===== src/rtl/seg_digit_driver.sv =====
// Segment-data stage behind the display scanner: picks a nibble by `sel`, decodes it to
// 7-seg + dp, registers it to line up with `ds`. Optional blink via `define SEG_BLINK_EN.
module seg_digit_driver #(
   parameter bit LZ_BLANK       = 1'b1,
   parameter bit SEG_ACTIVE_LOW = 1'b0,
   parameter int BLINK_DIV      = 22
) (
   input  logic        clock,
   input  logic        rst_n,
   input  logic [2:0]  sel,
   input  logic [31:0] data_in,
   input  logic [7:0]  dp_in,
   input  logic        data_valid,
   output logic        data_ready,
   input  logic [7:0]  blink_mask,
   output logic [7:0]  seg,
   output logic        frame_start
);

   // Handshake: a word moves when data_valid && data_ready at a rising edge;
   // data_ready depends only on the pending flag, and the source must hold
   // data_valid/data_in/dp_in steady until it sees the transfer.

   logic [2:0]  sel_q;
   logic        frame_start_q, frame_start_d;
   logic [31:0] pend_word_q, pend_word_d;
   logic [7:0]  pend_dp_q, pend_dp_d;
   logic        pend_full_q, pend_full_d;
   logic [31:0] act_word_q, act_word_d;
   logic [7:0]  act_dp_q, act_dp_d;
   logic [7:0]  seg_q, seg_d;

   logic        boundary;
   logic        xfer;
   logic        commit;
   logic [3:0]  nibble;
   logic        dp_bit;
   logic [7:0]  lz_blank;
   logic        blink_off;
   logic [7:0]  pattern;

   function automatic logic [6:0] hex_to_seg(input logic [3:0] n);
      logic [6:0] s;
      case (n)
         4'h0: s = 7'h3F;
         4'h1: s = 7'h06;
         4'h2: s = 7'h5B;
         4'h3: s = 7'h4F;
         4'h4: s = 7'h66;
         4'h5: s = 7'h6D;
         4'h6: s = 7'h7D;
         4'h7: s = 7'h07;
         4'h8: s = 7'h7F;
         4'h9: s = 7'h6F;
         4'hA: s = 7'h77;
         4'hB: s = 7'h7C;
         4'hC: s = 7'h39;
         4'hD: s = 7'h5E;
         4'hE: s = 7'h79;
         default: s = 7'h71;
      endcase
      return s;
   endfunction

   assign boundary   = (sel == 3'd0) && (sel_q == 3'd7);
   assign data_ready = ~pend_full_q;
   assign xfer       = data_valid & ~pend_full_q;
   assign commit     = boundary & pend_full_q;

   always_comb begin
      pend_word_d   = pend_word_q;
      pend_dp_d     = pend_dp_q;
      pend_full_d   = pend_full_q;
      act_word_d    = act_word_q;
      act_dp_d      = act_dp_q;
      frame_start_d = boundary;
      if (xfer) begin
         pend_word_d = data_in;
         pend_dp_d   = dp_in;
         pend_full_d = 1'b1;
      end else if (commit) begin
         act_word_d  = pend_word_q;
         act_dp_d    = pend_dp_q;
         pend_full_d = 1'b0;
      end
   end

   // Decode from the next-active word so the boundary edge already shows the new digit 0.
   always_comb begin
      nibble      = act_word_d[{sel, 2'b00} +: 4];
      dp_bit      = act_dp_d[sel];
      lz_blank    = 8'h00;
      lz_blank[7] = (act_word_d[31:28] == 4'h0);
      for (int i = 6; i >= 1; i--) begin
         lz_blank[i] = lz_blank[i+1] & (act_word_d[4*i +: 4] == 4'h0);
      end
   end

`ifdef SEG_BLINK_EN
   logic [BLINK_DIV:0] blink_cnt_q;

   always_ff @(posedge clock or negedge rst_n) begin
      if (!rst_n) begin
         blink_cnt_q <= '0;
      end else begin
         blink_cnt_q <= blink_cnt_q + {{BLINK_DIV{1'b0}}, 1'b1};
      end
   end

   assign blink_off = blink_cnt_q[BLINK_DIV] & blink_mask[sel];
`else
   logic unused_blink;
   assign unused_blink = ^{blink_mask, BLINK_DIV[0]};
   assign blink_off    = 1'b0;
`endif

   always_comb begin
      pattern = {dp_bit, hex_to_seg(nibble)};
      if ((LZ_BLANK && lz_blank[sel]) || blink_off) begin
         pattern = 8'h00;
      end
      seg_d = SEG_ACTIVE_LOW ? ~pattern : pattern;
   end

   always_ff @(posedge clock or negedge rst_n) begin
      if (!rst_n) begin
         sel_q         <= 3'd0;
         frame_start_q <= 1'b0;
         pend_word_q   <= 32'h0;
         pend_dp_q     <= 8'h00;
         pend_full_q   <= 1'b0;
         act_word_q    <= 32'h0;
         act_dp_q      <= 8'h00;
         seg_q         <= {8{SEG_ACTIVE_LOW}};
      end else begin
         sel_q         <= sel;
         frame_start_q <= frame_start_d;
         pend_word_q   <= pend_word_d;
         pend_dp_q     <= pend_dp_d;
         pend_full_q   <= pend_full_d;
         act_word_q    <= act_word_d;
         act_dp_q      <= act_dp_d;
         seg_q         <= seg_d;
      end
   end

   assign seg         = seg_q;
   assign frame_start = frame_start_q;

endmodule


===== config.mk =====
export PLATFORM = ihp-sg13g2
export DESIGN_NAME = seg_digit_driver
export DESIGN_NICKNAME = d
export VERILOG_FILES = /design/src/rtl/seg_digit_driver.sv
export SDC_FILE = /design/constraint.sdc
export NUM_CORES = 1
export LEC_CHECK = 0
export BUFFER_PORTS_ARGS = -buffer_cell sg13g2_buf_1
export CORE_MARGIN = 25
export CORE_UTILIZATION = 39
export CTS_CLUSTER_SIZE = 4
export DETAILED_ROUTE_END_ITERATION = 8
export HOLD_SLACK_MARGIN = 0.03
export PLACE_DENSITY = 0.59
export SYNTH_ARGS = -nofsm -noshare
export SYNTH_HDL_FRONTEND = slang
export SYNTH_SLANG_ARGS = --single-unit

===== constraint.sdc =====
create_clock -name clock -period 1.9 [get_ports clock]
set_input_delay 0.095 -clock clock [delete_from_list [all_inputs] [get_ports clock]]
set_output_delay 0.095 -clock clock [all_outputs]
set_load 0.02 [all_outputs]

### Word-level counts from Yosys, hierarchy flattened

Memory sizes are Yosys's and may differ from the RTL's.
Cells that the tools add are included.

* register bits: 93
* bits in latches: 0
* RAM bits: 0
* memory bits (read-only): 112
* input port bits: 54
* output and inout bits: 10
* word-level logic and storage cells: 42
* memories kept: 1

Memory list
* (no name shown): depth 16, bits a word 7, rd ports 1, clocked after memory_dff 0, wr ports 0, RTL line 44 `case (n)`

* add/subtract/negate cells: 0
* multiply operators: 0
* divide/modulo/power cells: 0
* magnitude comparators: 1
* equal/unequal tests: 1
* shift-type cells: 1
* muxes and demuxes: 11
* bitwise operators: 9
* reductions and logical operators: 10

Operator list (count)
* 2-to-1 mux 32 bit: 2
* indexed part select 32 x 6 -> 4 bit: 1
* zero test 4 bit: 7
* 2-to-1 mux 8 bit: 3
* AND 1 bit: 8
* binary-select mux 1 bit (select 3 bit): 2
* less-than comparator 3 x 4 -> 1 bit (second input constant): 1
* 2-to-1 mux 1 bit: 4
* equality test 3 bit (second input constant): 1
* zero test 3 bit: 1
* nonzero test 2 bit: 1
* logical AND 1 bit: 1
* NOT 1 bit: 1

### Longest topological paths before layout

* depth in word-level cells: 15
* mapped depth: 10

### Worst setup path before layout

OpenSTA, ideal clock, no wires.

* path kind: flip-flop to flip-flop
* start: reg sel_q[2]
* end: reg seg_q[7], in the netlist seg[7]
* setup time: 0.137 ns
* data arrival time: 1.316 ns
* required time: 1.763 ns
* slack: 0.448 ns
* stages on the path, launching flop included: 10
* path buffers: 2
* cells stage by stage: dfrbpq_1 and4_1 buf_1 nand2_2 buf_8 nor3_2 o21ai_1 a21o_1 a221oi_1 nor3_1

* longest elaborated chain between the ends: 15

RTL lines
* start: declaration: RTL line 24 `logic [2:0] sel_q;`
* start signal: assignment: RTL line 136 `sel_q <= sel;`
* equality test 3 bit *: RTL line 65 `assign boundary = (sel == 3'd0) && (sel_q == 3'd7);`
* logical AND 1 bit *: RTL line 65
* AND 1 bit *: RTL line 68 `assign commit = boundary & pend_full_q;`
* 2-to-1 mux 32 bit: RTL line 81 `end else if (commit) begin`
* 2-to-1 mux 32 bit: RTL line 77 `if (xfer) begin`
* zero test 4 bit, on equally long branches: RTL line 93, 95
* AND 1 bit (6 in a row): RTL line 95 `lz_blank[i] = lz_blank[i+1] & (act_word_d[4*i +: 4] == 4'h0);`
* binary-select mux 1 bit (select 3 bit): RTL line 119 `if ((LZ_BLANK && lz_blank[sel]) || blink_off) begin`
* 2-to-1 mux 1 bit (implied by the code): RTL line 119
* 2-to-1 mux 8 bit *: RTL line 119
* named net pattern[7]: RTL line 40 `logic [7:0] pattern;`
* end signal: assignment: RTL line 134 `seg_q <= {8{SEG_ACTIVE_LOW}};`
* end signal: assignment: RTL line 143 `seg_q <= seg_d;`
* end: declaration: RTL line 31 `logic [7:0] seg_q, seg_d;`

The timed path passes the listed nets; every way through them passes the cells marked *. The select of a mux whose other input is x is not followed.
A chain may end at the register's enable or synchronous reset.

### Worst setup path in the final report

* start: in sel[1]
* end: reg seg_q[0], in the netlist seg[0]

* longest elaborated chain between the ends: 15

RTL lines
* start: declaration: RTL line 10 `input logic [2:0] sel,`
* zero test 3 bit: RTL line 65
* logical AND 1 bit: RTL line 65
* AND 1 bit: RTL line 68
* 2-to-1 mux 32 bit: RTL line 81
* 2-to-1 mux 32 bit: RTL line 77
* zero test 4 bit, on equally long branches: RTL line 93, 95
* AND 1 bit (6 in a row): RTL line 95
* binary-select mux 1 bit (select 3 bit): RTL line 119
* 2-to-1 mux 1 bit (implied by the code): RTL line 119
* 2-to-1 mux 8 bit *: RTL line 119
* named net pattern[0]: RTL line 40

Marks and branches as above.

==> impl_metrics.csv <==
group,metric,value,unit
run_status,status,"finished, violations left",
run_status,violations,"max-fanout violations",
cts,cts_sinks,93,
cells_and_area,post_route_cells_drive_above_1_share,0.0545,
cts,cts-root-buf,"sg13g2_buf_8",
global_route,grt_max_degree,17,
logic_synthesis,synth_largest_type_area_fraction,0.593,
logic_synthesis,ys_seq_elements,93,
timing,maxSlewHeadroom,0.862,
timing,skew,0.00849,ns
drt,metal3RoutedLength,6.39,mm
floorplan,well_tap_count,0,
drt,vias_per_cell,6.27,
floorplan,chipHeight,190,um
timing,timing_worst_slew_pin_value,0.346,ns
power,leakagePower,655,nW
drt,routed_wirelength,13.3,mm
cells_and_area,share_of_the_core_filled_with_cells,0.510,
setup_path,crit_path_frequent_cell,"sg13g2_buf_1",
power,share_comb_of_total_power,0.122,
power,power.switching,1.09,mW
logic_synthesis,netlist.top_cell.by_area,"sg13g2_dfrbpq_1",
placed_design,portBuffers,55,
timing,finalSetupTns,0,ns
timing,grt_setup_unrepaired,"false",
power,cellInternalPower,4.96,mW
power,power.switching_fraction,0.181,
cts,clk_pin_slew_worst_paths,0.03,ns
logic_synthesis,yosysMostFrequentCell,"sg13g2_dfrbpq_1",
drt,final_antenna_net_count,0,
drt,drt-initial-drc-count,146,
logic_synthesis,synth.cells.most_frequent,"93 x sg13g2_dfrbpq_1, 85 x sg13g2_mux2_1, 18 x sg13g2_nand2_1",
cts,worstSkewPairLatency,0.29,ns
cts,cts_buffers,17,
timing,max_freq,0.575,GHz
floorplan,floorplan.initialDensity,0.404,
placed_design,place.detailed.instances,414,
cts,cts_max_level,4,
run,drv_cap,0,
global_route,grt_pass1_wl,21.1,mm
timing,final.min_clock_period,1.74,ns
setup_path,worst_setup_path_start_kind,"input pin",
timing,post-route-period-util,0.915,
setup_path,crit_required,2.04,ns
setup_path,rr_worst_depth,9,
logic_synthesis,synth-seq-area-share,0.593,
logic_synthesis,synth_flop_cell,"sg13g2_dfrbpq_1",
global_route,grt_antenna_before_repair,0,
floorplan,coreArea,0.0190,mm^2
setup_path,crit_path_cell_trace,"dlygate4sd3_1 -> buf_1 -> or3_1 -> nor2_2 -> buf_1 -> buf_1 -> nand2b_1 -> o21ai_1 -> a221oi_1 -> buf_2 -> a221oi_1",
power,share_clk_of_total_power,0.303,
floorplan,die_width,190,um
setup_path,worstPathArrival,1.88,ns
cells_and_area,syn_to_final_growth,26.3,%
setup_path,r2r_setup_slack,0.21,ns
setup_path,crit_path_end_kind,"register",
drt,via_count,2992,
global_route,grt_remaining_overflow,0,
timing,final_max_slew_violation_count,0,
floorplan,placementRows,36,
setup_path,path_max_fanout,7,
power,power.density,624,mW/mm^2
setup_path,worst-path-buf-inv,5,
cts,clock_tree_from_tritoncts,"built",
drt,routedLengthmetal2,6.73,mm
setup_path,timing.critical_path.max_delay_family,"buffers and inverters",
logic_synthesis,synth.distinct_cells,29,
logic_synthesis,netlist_instances,333,
floorplan,ios,64,
floorplan,fp.dieArea,0.0362,mm^2
cts,clock_path_buffers,2,
logic_synthesis,ys_warn_count,1,
drt,detailroute.wirelength.metal4,212,um
placed_design,gp_congestion,0.488,
cells_and_area,final_nets,530,
timing,final_report_setup_violation_count,0,
cells_and_area,antenna_cells_inserted,0,
power,vdd.ir_drop.worst,14.9,mV
drt,remaining_drc_errors,0,
global_route,grt_use_total,0.0509,
power,pwr-share-seq,0.574,
logic_synthesis,syn-cell-area,0.00768,mm^2
hold_path,hold_path_class,"input pin to asynchronous set/reset pin",
global_route,number_of_global_route_vias_before_repair,3310,
logic_synthesis,syn_avg_cell_area,23.1,um^2
timing,max_fanout_violation_count,1,
placed_design,post-dp-hpwl,10.4,mm
drt,routed_length_per_placed_instance,27.9,um
setup_path,timing_worst_setup_path_type,"input pin to register",
setup_path,crit_path_top_delay_cell,"sg13g2_dlygate4sd3_1",
logic_synthesis,synth_top_cells_by_area,"sg13g2_dfrbpq_1 59%, sg13g2_mux2_1 20%, sg13g2_a221oi_1 3.2%, sg13g2_o21ai_1 2.0%, sg13g2_nor4_1 1.8%",
logic_synthesis,syn-num-nets,387,
power,total_design_power,6.06,mW
setup_path,worst_path_largest_cell_delay,0.37,ns
cells_and_area,instances_no_fill,477,
timing,hold_violations,0,
setup_path,timing.rr.end,"seg[0]$_DFF_PN0_",
setup_path,crit-reg2reg-launch,"pend_full_q$_DFFE_PN0P_",
drt,drt_pass1_iterations,4,
[worst reg2reg max path, delay by kind of cell (launching register included)]
family,cells,stage delay [ns]
buffers and inverters,3,0.55
AOI/OAI and AO/OA,3,0.25
DFF,1,0.21
and+or+nand+nor,3,0.53
[kinds of logic (layout without fill, tap and decap cells)]
| logic type | count (synthesis) | in the layout | share of synthesized area |
|---|---|---|---|
| flip-flops | 93 | 93 | 0.593 |
| multiplexers | 87 | 87 | 0.211 |
| AND/OR/NAND/NOR | 72 | 72 | 0.0886 |
| AO/OA/AOI/OAI | 49 | 49 | 0.0737 |
| buffers and inverters | 31 | 175 | 0.0319 |
| XOR/XNOR | 1 | 1 | 0.00189 |
[metal layers]
metal   up-vias  part of all wire  global-route usage
Metal5        -                 0                   0
Metal4        0             0.016            0.000491
Metal2     1363              0.50               0.118
Metal3       44              0.48              0.0884
Metal1     1585                 -                   -
[area by class of cell]
class | instances | area [um^2]
Timing Repair Buffer | 144 | 1430
Inverter | 11 | 59.9
Fill cell | 1023 | 9310
Clock inverter | 3 | 16.3
Sequential cell | 93 | 4560
Multi-Input combinational cell | 209 | 2890
Clock buffer | 17 | 749
[cells in the final DEF, fill, tap and decap left out, types with 3 or more instances in the layout]
cell | Yosys | routed
sg13g2_a221oi_1 | 17 | 17
sg13g2_o21ai_1 | 17 | 17
sg13g2_nor3_1 | 3 | 3
sg13g2_a21oi_1 | 5 | 5
sg13g2_mux2_1 | 85 | 85
sg13g2_and2_1 | 5 | 5
sg13g2_buf_16 | 0 | 16
sg13g2_nand2b_1 | 5 | 5
sg13g2_a21o_1 | 6 | 6
sg13g2_buf_2 | 4 | 3
sg13g2_nand3_1 | 6 | 6
sg13g2_a22oi_1 | 4 | 4
sg13g2_dfrbpq_1 | 93 | 93
sg13g2_buf_1 | 14 | 99
sg13g2_nand2_1 | 18 | 18
sg13g2_nor2_1 | 7 | 5
sg13g2_dlygate4sd3_1 | 0 | 42
sg13g2_nor2b_1 | 3 | 3
sg13g2_inv_1 | 11 | 14
sg13g2_nor4_1 | 13 | 13
[sequential cells by signal (all words and copies together), names as in the netlist]
register and flops:
seg 8, pend_full_q 1, act_dp_q 8, frame_start 1, pend_word_q 32, pend_dp_q 8, sel_q 3, act_word_q 32
[worst max-delay path by stage]
stage	startpoint	to	slack (ns)	cells past startpoint
after floorplan	sel_q[2]$_DFF_PN0_	seg[7]$_DFF_PN0_	0.45	9
after global placement	pend_full_q$_DFFE_PN0P_	seg[0]$_DFF_PN0_	0.16	8
final	sel[1]	seg[0]$_DFF_PN0_	0.16	11
after CTS	sel[1]	seg[0]$_DFF_PN0_	0.06	10
after detailed placement	pend_full_q$_DFFE_PN0P_	seg[0]$_DFF_PN0_	0.12	8
after global routing	sel[1]	seg[4]$_DFF_PN0_	0.06	11
[power groups by stage]
stage          combinational, mW  clock (mW)  sequential, mW
2_1_floorplan              0.479           0            3.46
3_3_place_gp               0.680           0            3.50
3_5_place_dp               0.691           0            3.51
4_1_cts                    0.746        1.87            3.49
5_1_grt                    0.820        1.93            3.52
6_report                   0.741        1.84            3.48
[through the flow]
step	hold WS [ns]	worst slack (ns)	instance area, um^2
4_1_cts	0.112	0.0551	9680
3_3_place_gp	0.257	0.159	8230
5_1_grt	0.125	0.0597	9700
6_report	0.118	0.161	9700
3_5_place_dp	0.260	0.123	8230
2_1_floorplan	0.127	0.448	7680
[repair_timing]
action	in CTS	in global routing
hold buffers	42	0
setup buffers	0	1
endpoints found under the setup margin	0	8
hold endpoints to repair	42	0
gates resized for setup	0	2
Note: power is estimated with default switching activity, not from simulation.
